### src/rtl/calc_pkg.sv
// Shared definitions for the calculator operation sequencer: operand and
// result widths, operation encodings and FSM state codes.
package calc_pkg;

  localparam int WIDTH = 16;          // adder operand width (only 16 supported)
  localparam int RES_W = 2 * WIDTH;   // full product / result width

  // Operation encodings presented by the keypad/operation decoder.
  typedef enum logic [1:0] {
    OP_ADD  = 2'b00,
    OP_SUB  = 2'b01,
    OP_MUL  = 2'b10,
    OP_RSVD = 2'b11
  } op_e;

  // FSM state codes, kept as plain constants for compatibility with the
  // existing calculator blocks that decode them.
  localparam logic [2:0] ST_IDLE     = 3'd0;
  localparam logic [2:0] ST_ADD      = 3'd1;
  localparam logic [2:0] ST_SUB_NEG  = 3'd2;
  localparam logic [2:0] ST_SUB_ADD  = 3'd3;
  localparam logic [2:0] ST_MUL_STEP = 3'd4;
  localparam logic [2:0] ST_DONE     = 3'd5;

  // Number of shift-and-add iterations needed for a full unsigned product.
  localparam int MUL_STEPS = WIDTH;

endpackage : calc_pkg

### src/rtl/calc_op_sequencer.sv
// Multi-cycle controller that owns the calculator's shared ripple adder.
// Runs ADD in one compute cycle, SUB as two's-complement negate + add in two
// cycles, and (when CALC_MUL_EN is defined) an unsigned 16x16 shift-and-add
// multiply in sixteen cycles. Reports the result with a one-cycle done pulse.
// Optional feature macro: CALC_MUL_EN (undefined: MUL reports err like op 11).
module calc_op_sequencer
  import calc_pkg::*;
(
  input  logic               clk,
  input  logic               rst_n,
  input  logic               start,
  input  logic [1:0]         op,
  input  logic [WIDTH-1:0]   operand_a,
  input  logic [WIDTH-1:0]   operand_b,
  output logic [WIDTH-1:0]   adder_input1,
  output logic [WIDTH-1:0]   adder_input2,
  input  logic [RES_W-1:0]   adder_output,
  output logic               busy,
  output logic               done,
  output logic [RES_W-1:0]   result,
  output logic               neg,
  output logic               err
);

  logic [2:0]       state;
  logic [WIDTH-1:0] a_q;      // operand_a latched on accept
  logic [WIDTH-1:0] b_q;      // operand_b latched on accept
  logic [WIDTH-1:0] tmp_q;    // -b produced by the SUB_NEG pass

`ifdef CALC_MUL_EN
  logic [WIDTH-1:0] p_hi;     // upper half of the running product
  logic [WIDTH-1:0] p_lo;     // lower half; starts as the multiplier b
  logic [3:0]       cnt;      // completed multiply steps, wraps 15 -> 0
  logic [WIDTH:0]   mul_sum;  // carry + sum of the current partial add

  assign mul_sum = adder_output[WIDTH:0];
`endif

  // Status flags are pure decodes of the registered state, so they are glitch
  // free and drop to 0 the instant an asynchronous reset forces IDLE.
  always_comb begin
    busy = (state == ST_ADD) || (state == ST_SUB_NEG) || (state == ST_SUB_ADD)
`ifdef CALC_MUL_EN
        || (state == ST_MUL_STEP)
`endif
        ;
    done = (state == ST_DONE);
  end

  // Drive the adder operands for the current compute state; idle otherwise.
  always_comb begin
    // NOTE: defaults assigned before the case so every path drives both
    // outputs; a missing branch would otherwise infer a latch.
    adder_input1 = '0;
    adder_input2 = '0;
    case (state)
      ST_ADD: begin
        adder_input1 = a_q;
        adder_input2 = b_q;
      end
      ST_SUB_NEG: begin
        adder_input1 = ~b_q;
        adder_input2 = WIDTH'(1);
      end
      ST_SUB_ADD: begin
        adder_input1 = a_q;
        adder_input2 = tmp_q;
      end
`ifdef CALC_MUL_EN
      ST_MUL_STEP: begin
        adder_input1 = p_hi;
        adder_input2 = p_lo[0] ? a_q : '0;
      end
`endif
      default: ;
    endcase
  end

  // Sequencer FSM: accept a request in IDLE, walk the compute states while
  // capturing the adder output each edge, then pulse DONE for one cycle.
  always_ff @(posedge clk or negedge rst_n) begin
    if (!rst_n) begin
      state  <= ST_IDLE;
      a_q    <= '0;
      b_q    <= '0;
      tmp_q  <= '0;
      result <= '0;
      neg    <= 1'b0;
      err    <= 1'b0;
`ifdef CALC_MUL_EN
      p_hi   <= '0;
      p_lo   <= '0;
      cnt    <= '0;
`endif
    end else begin
      // NOTE: non-blocking assignments throughout so every register samples
      // the pre-edge values, independent of statement order.
      case (state)
        ST_IDLE: begin
          if (start) begin
            a_q <= operand_a;
            b_q <= operand_b;
            neg <= 1'b0;
            err <= 1'b0;
            case (op)
              OP_ADD: state <= ST_ADD;
              OP_SUB: state <= ST_SUB_NEG;
`ifdef CALC_MUL_EN
              OP_MUL: begin
                p_hi  <= '0;
                p_lo  <= operand_b;
                cnt   <= '0;
                state <= ST_MUL_STEP;
              end
`endif
              // Reserved (or MUL when the multiplier is not built): report
              // an error with a zero result on the very next cycle.
              default: begin
                err    <= 1'b1;
                result <= '0;
                state  <= ST_DONE;
              end
            endcase
          end
        end

        ST_ADD: begin
          result <= adder_output;
          state  <= ST_DONE;
        end

        // ~b + 1 gives -b modulo 2^16; b == 0 wraps to 0 so a - 0 == a.
        ST_SUB_NEG: begin
          tmp_q <= adder_output[WIDTH-1:0];
          state <= ST_SUB_ADD;
        end

        ST_SUB_ADD: begin
          result <= {{(RES_W-WIDTH){1'b0}}, adder_output[WIDTH-1:0]};
          neg    <= (a_q < b_q);
          state  <= ST_DONE;
        end

`ifdef CALC_MUL_EN
        // Add a into the high half when the current multiplier bit is set,
        // then shift the 33-bit {carry, P_hi, P_lo} right by one.
        ST_MUL_STEP: begin
          p_hi <= mul_sum[WIDTH:1];
          p_lo <= {mul_sum[0], p_lo[WIDTH-1:1]};
          cnt  <= cnt + 4'd1;
          if (cnt == 4'(MUL_STEPS - 1)) begin
            result <= {mul_sum, p_lo[WIDTH-1:1]};
            state  <= ST_DONE;
          end
        end
`endif

        ST_DONE: state <= ST_IDLE;

        default: state <= ST_IDLE;
      endcase
    end
  end

endmodule : calc_op_sequencer

### config.mk
export PLATFORM = ihp-sg13g2
export DESIGN_NAME = calc_op_sequencer
export DESIGN_NICKNAME = d
export VERILOG_FILES = /design/src/rtl/calc_pkg.sv /design/src/rtl/calc_op_sequencer.sv
export SDC_FILE = /design/constraint.sdc
export NUM_CORES = 1
export LEC_CHECK = 0
export BUFFER_PORTS_ARGS = -buffer_cell sg13g2_buf_4
export CORE_MARGIN = 35
export CORE_UTILIZATION = 56
export DETAILED_ROUTE_END_ITERATION = 10
export GPL_ROUTABILITY_DRIVEN = 1
export PLACE_DENSITY = 0.9
export REMOVE_ABC_BUFFERS = 1
export SLEW_MARGIN = 40
export SYNTH_ARGS = -nofsm -noshare
export SYNTH_HDL_FRONTEND = slang
export SYNTH_SLANG_ARGS = --single-unit
### constraint.sdc
create_clock -name clk -period 3.05 [get_ports clk]
set_clock_uncertainty 0.1 [all_clocks]
set_input_delay 0.915 -clock clk [delete_from_list [all_inputs] [get_ports clk]]
set_output_delay 0.915 -clock clk [all_outputs]
set_load 0.02 [all_outputs]
==> impl_metrics.env, run 1 <==
export IMPL_status="finished with violations"
export IMPL_violations="fanout limit"
export IMPL_fanout_violations=1
export IMPL_final_setup_tns_ps=0
export IMPL_p_int_mw=3.57
export IMPL_grt_pass1_wl_mm=27.7
export IMPL_arrival_ps=1640
export IMPL_fp_dieW_microns=183
export IMPL_area_growth_pct=36.0
export IMPL_clock_latency_ps=340
export IMPL_clkPwrFrac_pct=13.7
export IMPL_vias=3315
export IMPL_crit_required_ps=2030
export IMPL_hpwl_mm=15.9
export IMPL_final_hold_violation_count=0
export IMPL_powerDensity_nw_per_um2=523
export IMPL_peakVddDrop_v=0.00431
export IMPL_max_freq_mhz=377
export IMPL_firstDrtPassIters=4
export IMPL_grt_usage_pct=7.62
export IMPL_rows=29
export IMPL_critPathMaxFanout=8
export IMPL_path_common_cell="buf_1"
export IMPL_drt_total_wl_mm=19.0
export IMPL_slew_headroom_pct=86.9
export IMPL_postCtsHoldBufs=0
export IMPL_syn_inst=376
export IMPL_drc_errors=0
export IMPL_die_area_sq_um=33400
export IMPL_start_util_pct=57.7
export IMPL_start_kind="flop"
export IMPL_cp_slowest_cell="buf_1"
export IMPL_io_pins=137
export IMPL_worst_path_buf_inv=4
export IMPL_cts_resized=0
export IMPL_design_area_sq_um=9700
export IMPL_max_cap_violations=0
export IMPL_ys_types=24
export IMPL_ys_seq_area_share_pct=58.4
export IMPL_cts_tree="done"
export IMPL_rsz0062_at_grt="no"
export IMPL_hp_class="flop to flop"
export IMPL_syn_area_per_cell_sq_um=19.0
export IMPL_path_clk_slew_ps=40
export IMPL_setup_viol=0
export IMPL_p_sw_mw=1.50
export IMPL_nNetsFinal=620
export IMPL_seqPwrFrac_pct=50.1
export IMPL_antenna_left=0
export IMPL_synth_area_sq_um=7130
export IMPL_fin_crit_ps=2650
export IMPL_grt_pass1_vias=3486
export IMPL_final_cells=560
export IMPL_postPlaceCellArea_sq_um=9250
export IMPL_grt_max_degree=17
export IMPL_cts_buffers=17
export IMPL_comb_power_share_pct=36.2
export IMPL_slowest_delay_ps=240
export IMPL_power_leakage_nw=257
export IMPL_path_delay_family="buffers and inverters"
export IMPL_critical_path_cell_chain="buf_1, nor2b_1, buf_1, buf_1, nand2_1, o21ai_1, buf_4"
export IMPL_diodes=0
export IMPL_sw_frac_of_total_pct=29.5
export IMPL_core_area_sq_um=12400
export IMPL_cts_root_buf="buf_4"
export IMPL_port_buffers=136
export IMPL_clockBufferDepth=2
export IMPL_timing_final_ws_setup_ps=395
export IMPL_tightest_slew_ps=328
export IMPL_num_tap_cells=0
export IMPL_via_per_inst=5.92
export IMPL_yosysWarnings=1
export IMPL_critPathCaptureType="primary output"
export IMPL_wl_per_cell_microns=33.9
export IMPL_ys_seq_elements=85
export IMPL_place_ws_ps=540
export IMPL_die_h_microns=183
export IMPL_cts_setup_buffers=0
export IMPL_gp_congestion=0.581
export IMPL_period_share_pct=87.0
export IMPL_path_class="flop to primary output"
export IMPL_cts_htree_levels=4
export IMPL_whs_ps=204
export IMPL_place_inst=532
export IMPL_drt_iter0_markers=215
export IMPL_grt_antenna_before_repair=0
export IMPL_final_layout_size_suffix_gt1_share_pct=27.9
export IMPL_slew_violations=0
export IMPL_cts_sinks=85
export IMPL_grt_overflow=0
path summary, 6_finish.rpt:
check	startpoint	slack (ps)	endpoint	cells after the start
max	state[2]	400	adder_input1[15]	7
min	result[19]	200	result[19]	2
max reg2reg	state[1]	1140	a_q[13]	6
min reg2reg	result[19]	200	result[19]	2
max in group asynchronous	rst_n	1480	tmp_q[3]	4
min in group asynchronous	rst_n	680	result[22]	1
power by group through the flow:
stage	clock network [mW]	registers, mW	logic [mW]
after floorplan	0	2.58	0.906
after global placement	0	2.53	1.79
after detailed placement	0	2.55	1.85
after CTS	0.703	2.54	1.86
after global routing	0.743	2.58	2.00
final	0.697	2.54	1.83
final cells by class:
cell class,count,area [sq um]
Inverter,40,218
Clock inverter,11,59.9
Fill cell,472,2670
Multi-Input combinational cell,230,2590
Clock buffer,17,392
Timing Repair Buffer,177,2280
Sequential cell,85,4160
tightest hold or removal path: stages, from the launching register on:
cell	delay [ps]
dfrbpq_1	180
a22oi_1	60
inv_1	30
sequential cells by signal, summed over array words and instances, names as in the netlist:
signal and cells:
tmp_q 16, a_q 16, b_q 16, state 3, err 1, neg 1, result 32
cell usage in the layout, fill, tap and decap left out:
cell,instances
and2_1,1
a21o_1,1
or4_1,1
nand4_1,1
or2_1,2
dfrbpq_1,85
nor3_1,4
nand2_1,35
a22oi_1,32
nand2b_1,25
nor2_1,6
buf_1,39
nor2b_1,15
xor2_1,3
a21oi_1,20
nand3b_1,2
nor4_1,3
nor4_2,1
buf_8,16
nand3_1,3
o21ai_1,22
a221oi_1,4
buf_4,137
inv_1,51
buf_2,2
mux2_1,49
cell families after synthesis:
| family | after synthesis | share of synthesized area (%) |
|---|---|---|
| buffers and inverters | 61 | 5.32 |
| and+or+nand+nor | 99 | 12.0 |
| muxes | 49 | 12.5 |
| xor gates and xnor gates | 3 | 0.611 |
| AOI/OAI and AO/OA | 79 | 11.2 |
| DFF | 85 | 58.4 |
per-stage QoR:
step	util, %	total power, mW
global route	78.4	5.32
finish	78.4	5.07
global placement	74.8	4.31
floorplan	-	3.49
CTS	78.4	5.10
detailed placement	74.8	4.40
routing by layer:
layer	routed length, microns	vias to the layer above	global-route usage [%]	part of all wire, %
Metal5	0	-	0	0
Metal4	470	0	0	2.5
Metal3	8360	78	12.1	44
Metal2	10200	1530	19.1	54
Metal1	-	1707	-	-
synth_stat cells:
cell       n  area share [%]
nor2_1     6            0.61
nand3_1    3            0.38
o21ai_1   22             2.8
dfrbpq_1  85              58
a22oi_1   32             4.9
nor4_1     3            0.46
nor4_2     1            0.31
buf_1     16             1.6
and2_1     1            0.13
xor2_1     3            0.61
nand3b_1   2            0.36
inv_1     40             3.1
or4_1      1            0.20
buf_2      5            0.64
nand4_1    1            0.15
or2_1      2            0.25
a21o_1     1            0.18
nand2b_1  25             3.2
a21oi_1   20             2.5
mux2_1    49              12
nand2_1   35             3.6
nor3_1     4            0.51
a221oi_1   4            0.81
nor2b_1   15             1.9
(Power assumes the default switching activity.)
==> run 2, diff against run 1 <==
--- a/config.mk
+++ b/config.mk
@@ -6,11 +6,13 @@
 export NUM_CORES = 1
 export LEC_CHECK = 0
 export BUFFER_PORTS_ARGS = -buffer_cell sg13g2_buf_4
+export CELL_PAD_IN_SITES_DETAIL_PLACEMENT = 2
+export CELL_PAD_IN_SITES_GLOBAL_PLACEMENT = 2
 export CORE_MARGIN = 35
-export CORE_UTILIZATION = 56
+export CORE_UTILIZATION = 36
 export DETAILED_ROUTE_END_ITERATION = 10
 export GPL_ROUTABILITY_DRIVEN = 1
-export PLACE_DENSITY = 0.9
+export PLACE_DENSITY = 0.88
 export REMOVE_ABC_BUFFERS = 1
 export SLEW_MARGIN = 40
 export SYNTH_ARGS = -nofsm -noshare
==> run 2 against run 1 <==
  * Register-to-register slack worse by 60 ps
  * Largest power group unchanged
  * Highest routed layer unchanged
  * Hold slack better by 1.6 ps
  * Global-route usage is 1.0 points lower
  * The run still ends with fanout limit unresolved
  * Critical path depth is 1 lower
  * Sequential share of layout area is 1.6 points lower
  * Final cell count is 0.36% higher
  * First-iteration DRC count is 51% lower
  * Critical endpoint is now adder_input1[1]
  * Sequential power hardly changed
  * Non-clock buffer count is 2 higher
==> impl_metrics.env, run 2 (synthesis gave the netlist of run 1 again) <==
export IMPL_grt_antenna_before_repair=0
export IMPL_nNetsFinal=622
export IMPL_whs_path_depth=2
export IMPL_peakVddDrop_v=0.00768
export IMPL_ff2ff_setup_slack_ps=1080
export IMPL_critical_path_cell_chain="buf_1, nor2_1, nand2_1, buf_1, o21ai_1, buf_4"
export IMPL_cp_slowest_cell="nand2_1"
export IMPL_largest_register_ffs=32
export IMPL_seqPwrFrac_pct=45.5
export IMPL_vias=3302
export IMPL_period_share_pct=84.8
export IMPL_clkPwrFrac_pct=20.7
export IMPL_critPathCaptureType="primary output"
export IMPL_cts_buffers=17
export IMPL_timing_final_ws_setup_ps=463
export IMPL_path_common_cell="buf_1"
export IMPL_top_register="result"
export IMPL_core_area_sq_um=19100
export IMPL_slew_headroom_pct=87.9
export IMPL_cts_sinks=85
export IMPL_cts_tree="done"
export IMPL_hold_start="result[25]"
export IMPL_firstDrtPassIters=4
export IMPL_gp_congestion=0.590
export IMPL_cts_setup_buffers=0
export IMPL_topRoutingLayerUsed="Metal4"
export IMPL_die_h_microns=211
export IMPL_final_common_cell="buf_4"
export IMPL_violations="fanout limit"
export IMPL_power_leakage_nw=643
export IMPL_tightest_slew_ps=304
export IMPL_place_ws_ps=788
export IMPL_wl_metal4_microns=70
export IMPL_hold_path_end="result[25]"
export IMPL_max_freq_mhz=387
export IMPL_max_cap_violations=0
export IMPL_status="finished with violations"
export IMPL_path_delay_family="buffers and inverters"
export IMPL_drc_errors=0
export IMPL_io_pins=137
export IMPL_fin_crit_ps=2590
export IMPL_grt_usage_pct=6.60
export IMPL_postCtsHoldBufs=0
export IMPL_setup_viol=0
export IMPL_port_buffers=136
export IMPL_crit_required_ps=2030
export IMPL_path_class="flop to primary output"
export IMPL_powerDensity_nw_per_um2=557
export IMPL_fanout_violations=1
export IMPL_comb_power_share_pct=33.8
export IMPL_grt_max_degree=17
export IMPL_grt_overflow=0
export IMPL_die_area_sq_um=44400
export IMPL_sw_frac_of_total_pct=29.3
export IMPL_cts_resized=0
export IMPL_critPathMaxFanout=8
export IMPL_cts_root_buf="buf_8"
export IMPL_area_growth_pct=41.2
export IMPL_clockBufferDepth=2
export IMPL_drt_iter0_markers=105
export IMPL_hpwl_mm=18.3
export IMPL_antenna_left=0
export IMPL_r2r_end="result[30]"
export IMPL_start_kind="flop"
export IMPL_multiInputGateArea_sq_um=2590
export IMPL_path_clk_slew_ps=30
export IMPL_cts_htree_levels=4
export IMPL_num_tap_cells=0
export IMPL_drt_total_wl_mm=22.2
export IMPL_clock_latency_ps=300
export IMPL_arrival_ps=1570
export IMPL_slew_violations=0
export IMPL_diodes=0
export IMPL_fp_dieW_microns=211
export IMPL_p_int_mw=3.97
export IMPL_final_cell_mix="136 x buf_4, 85 x dfrbpq_1, 51 x inv_1"
export IMPL_worstRegToRegCells=10
export IMPL_final_layout_size_suffix_gt1_share_pct=27.9
export IMPL_wl_metal2_mm=12.1
export IMPL_worst_path_buf_inv=3
export IMPL_rsz0062_at_grt="no"
export IMPL_regArea_sq_um=4160
export IMPL_hp_class="flop to flop"
export IMPL_via_per_inst=5.88
export IMPL_start_util_pct=37.3
export IMPL_wl_metal3_mm=10.1
export IMPL_reg2reg_from="state[2]"
export IMPL_rows=36
export IMPL_whs_ps=206
export IMPL_fill_cells=1143
export IMPL_wl_per_cell_microns=39.6
export IMPL_final_hold_violation_count=0
export IMPL_grt_pass1_wl_mm=31.9
export IMPL_p_sw_mw=1.64
export IMPL_grt_pass1_vias=3804
export IMPL_slowest_delay_ps=240
[run 2: changes by cell type in the layout (fill, tap and decap cells not counted), sizes merged]
cell,before,now
buf,194,196
[run 2: metrics by stage]
| stage | power [mW] | util, % | TNS [ps] | instances | instance area (sq um) |
|---|---|---|---|---|---|
| after CTS | 5.68 | 52.6 | 0 | 562 | 10100 |
| after global routing | 5.89 | 52.6 | 0 | 562 | 10100 |
| after global placement | 4.37 | 48.4 | 0 | 534 | 9260 |
| after detailed placement | 4.48 | 48.4 | 0 | 534 | 9260 |
| after floorplan | 3.49 | - | -12410 | 355 | 6970 |
| final | 5.61 | 52.6 | 0 | 562 | 10100 |
[run 2: area by class of cell]
type / count / share of cell area (%)
Timing Repair Buffer: 179 / 22.8
Clock buffer: 17 / 7.44
Inverter: 40 / 2.16
Sequential cell: 85 / 41.3
Clock inverter: 11 / 0.594
Multi-Input combinational cell: 230 / 25.7
[run 2: metal layers]
layer / vias to the layer above / global-route usage [%]
Metal4: 0 / 0
Metal5: - / 0
Metal3: 14 / 10.7
Metal1: 1719 / -
Metal2: 1569 / 16.2
[run 2: power by group through the flow]
stage          Clock [mW]  Combinational [mW]  Sequential, mW
6_report             1.16                1.90            2.55
5_1_grt              1.22                2.07            2.60
4_1_cts              1.18                1.94            2.56
3_5_place_dp            0                1.92            2.56
3_3_place_gp            0                1.83            2.54
2_1_floorplan           0               0.906            2.58
[run 2: worst max-delay path by stage]
stage	start	endpoint	slack, ps	cells past startpoint
2_1_floorplan	start	result[0]	-380	5
3_3_place_gp	start	b_q[9]	840	6
3_5_place_dp	state[2]	adder_input1[9]	790	7
4_1_cts	state[2]	adder_input1[1]	430	6
5_1_grt	state[2]	adder_input1[10]	320	6
6_report	state[2]	adder_input1[1]	460	6
[run 2: tightest hold or removal path, stage by stage (launching register included)]
cell and delay (ps):
dfrbpq_1 180, a22oi_1 60, inv_1 30
==> run 3, diff against run 2 <==
--- a/config.mk
+++ b/config.mk
@@ -9,10 +9,10 @@
 export CELL_PAD_IN_SITES_DETAIL_PLACEMENT = 2
 export CELL_PAD_IN_SITES_GLOBAL_PLACEMENT = 2
 export CORE_MARGIN = 35
-export CORE_UTILIZATION = 36
+export CORE_UTILIZATION = 31
 export DETAILED_ROUTE_END_ITERATION = 10
 export GPL_ROUTABILITY_DRIVEN = 1
-export PLACE_DENSITY = 0.88
+export PLACE_DENSITY = 0.8
 export REMOVE_ABC_BUFFERS = 1
 export SLEW_MARGIN = 40
 export SYNTH_ARGS = -nofsm -noshare
==> constraint.sdc (replaced) <==
create_clock -name clk -period 2.16 [get_ports clk]
set_clock_uncertainty 0.1 [all_clocks]
set_input_delay 0.648 -clock clk [delete_from_list [all_inputs] [get_ports clk]]
set_output_delay 0.648 -clock clk [all_outputs]
set_load 0.02 [all_outputs]
==> run 3 against run 2 <==
  * First-iteration DRC count rose by 44%
  * Worst setup slack got worse by 330 ps
  * Largest cell class unchanged
  * Sequential share of layout area fell by 0.38 points
  * Critical path type unchanged
  * Global-route usage fell by 0.51 points
  * Die area rose by 11%
  * Largest power group unchanged
  * Wire length rose by 0.91%
  * The flow still finishes with violations (fanout limit)
  * Critical endpoint is now adder_input2[6]
  * Clock power rose by 42%
==> impl_metrics.env, run 3 (synthesis gave the netlist of run 1 again) <==
export IMPL_clockBufferDepth=2
export IMPL_slowest_delay_ps=290
export IMPL_cp_slowest_cell="dfrbpq_1"
export IMPL_design_area_sq_um=10200
export IMPL_reg2reg_from="state[0]"
export IMPL_fill_cells=1425
export IMPL_power_leakage_nw=826
export IMPL_drt_total_wl_mm=22.4
export IMPL_ff2ff_setup_slack_ps=570
export IMPL_setup_viol=0
export IMPL_via_per_inst=5.88
export IMPL_num_tap_cells=0
export IMPL_hpwl_mm=18.2
export IMPL_largest_register_ffs=32
export IMPL_finalPower_mw=7.97
export IMPL_hp_class="flop to flop"
export IMPL_slew_violations=0
export IMPL_crit_required_ps=1410
export IMPL_place_inst=539
export IMPL_path_depth=5
export IMPL_postPlaceCellArea_sq_um=9310
export IMPL_drc_errors=0
export IMPL_port_buffers=136
export IMPL_critPathMaxFanout=8
export IMPL_whs_ps=206
export IMPL_powerDensity_nw_per_um2=784
export IMPL_core_area_sq_um=22300
export IMPL_rsz0062_at_grt="no"
export IMPL_grt_max_degree=17
export IMPL_final_layout_size_suffix_gt1_share_pct=29.3
export IMPL_r2r_end="result[22]"
export IMPL_grtUsagemetal2_pct=15.1
export IMPL_grt_busiest_layer="Metal2"
export IMPL_antenna_left=0
export IMPL_cts_root_buf="buf_8"
export IMPL_gp_congestion=0.580
export IMPL_critical_path_cell_chain="buf_2, buf_1, nand2_1, a21oi_1, buf_4"
export IMPL_startpoint="state[1]"
export IMPL_status="finished with violations"
export IMPL_metal4_usage_pct=0
export IMPL_critPathCaptureType="primary output"
export IMPL_final_hold_violation_count=0
export IMPL_tightest_slew_ps=276
export IMPL_start_util_pct=32.0
export IMPL_path_class="flop to primary output"
export IMPL_top_register="result"
export IMPL_final_common_cell="buf_4"
export IMPL_path_clk_slew_ps=30
export IMPL_violations="fanout limit"
export IMPL_rows=39
export IMPL_worstRegToRegCells=8
export IMPL_max_cap_violations=0
export IMPL_drt_iter0_markers=151
export IMPL_cp_endpoint="adder_input2[6]"
export IMPL_grt_pass1_vias=3843
export IMPL_nNetsFinal=630
export IMPL_worst_path_buf_inv=3
export IMPL_grt_pass1_wl_mm=32.0
export IMPL_final_cells=570
export IMPL_grt_overflow=0
export IMPL_die_h_microns=222
export IMPL_area_growth_pct=42.5
export IMPL_arrival_ps=1280
export IMPL_grt_usage_pct=6.10
export IMPL_path_delay_family="buffers and inverters"
export IMPL_cts_buffers=17
export IMPL_cts_htree_levels=4
export IMPL_peakVddDrop_v=0.0295
export IMPL_firstDrtPassIters=4
export IMPL_grt_util_metal3_pct=9.86
export IMPL_final_cell_mix="138 x buf_4, 85 x dfrbpq_1, 51 x inv_1"
export IMPL_period_share_pct=94.1
export IMPL_start_kind="flop"
export IMPL_clock_latency_ps=300
export IMPL_fin_crit_ps=2030
export IMPL_max_freq_mhz=492
export IMPL_cts_sinks=85
export IMPL_vias=3350
export IMPL_diodes=0
export IMPL_cts_tree="done"
export IMPL_fp_dieW_microns=222
export IMPL_fanout_violations=1
export IMPL_slew_headroom_pct=89.0
export IMPL_grt_antenna_before_repair=0
export IMPL_die_area_sq_um=49100
export IMPL_wl_per_cell_microns=39.4
export IMPL_io_pins=137
## run 3: cell count changes in the layout (fill, tap and decap cells not counted)
cell,delta
buf_2,+5
buf_4,+2
buf_1,+1
nand2_1,-1
nand2_2,+1
nand2b_1,-1
nand2b_2,+1
nor2b_1,-1
nor2b_2,+1
## run 3: repair_timing
| item | 4_1_cts | 5_1_grt |
|---|---|---|
| gates cloned | 0 | 0 |
| setup buffers | 3 | 0 |
| hold buffers | 0 | 0 |
| gates resized for setup | 1 | 8 |
| endpoints found under the setup margin | 15 | 25 |
## run 3: worst min-delay path by stage
stage	start	endpoint	slack [ps]	depth (start not counted)
after global placement	result[26]	result[26]	190	2
after floorplan	tmp_q[10]	tmp_q[10]	200	1
after global routing	result[4]	result[4]	220	2
after detailed placement	result[11]	result[11]	200	2
final	result[6]	result[6]	210	2
after CTS	result[6]	result[6]	210	2
## run 3: metal layers
metal | wire length, microns | vias to the layer above
Metal1 | - | 1735
Metal5 | 0 | -
Metal3 | 10100 | 23
Metal4 | 93 | 0
Metal2 | 12300 | 1592
## run 3: through the flow
step                      setup slack [ps]  setup TNS (ps)  util [%]
after CTS                             17.2               0      45.5
final                                  128               0      45.6
after global placement                 323               0      41.8
after detailed placement               225               0      41.8
after global routing                  11.0               0      45.6
after floorplan                      -1000          -41670         -
## run 3: layout make-up
cell class	instances	area, sq um	area share, %
flip-flops and latches	85	4160	41.0
multi-input cells	230	2600	25.6
inverters	40	218	2.14
clock buffers	17	749	7.37
clock inverters	11	59.9	0.589
repair buffers	187	2370	23.3
## run 3: power breakdown
part	internal (mW)	switching (mW)
Combinational	1.33	1.37
Sequential	3.19	0.434
Clock	1.12	0.528
Total	5.64	2.33
## run 3: tightest hold or removal path, cell delays in order, from the launching register on
cell and delay (ps):
dfrbpq_1 180, a22oi_1 60, inv_1 30
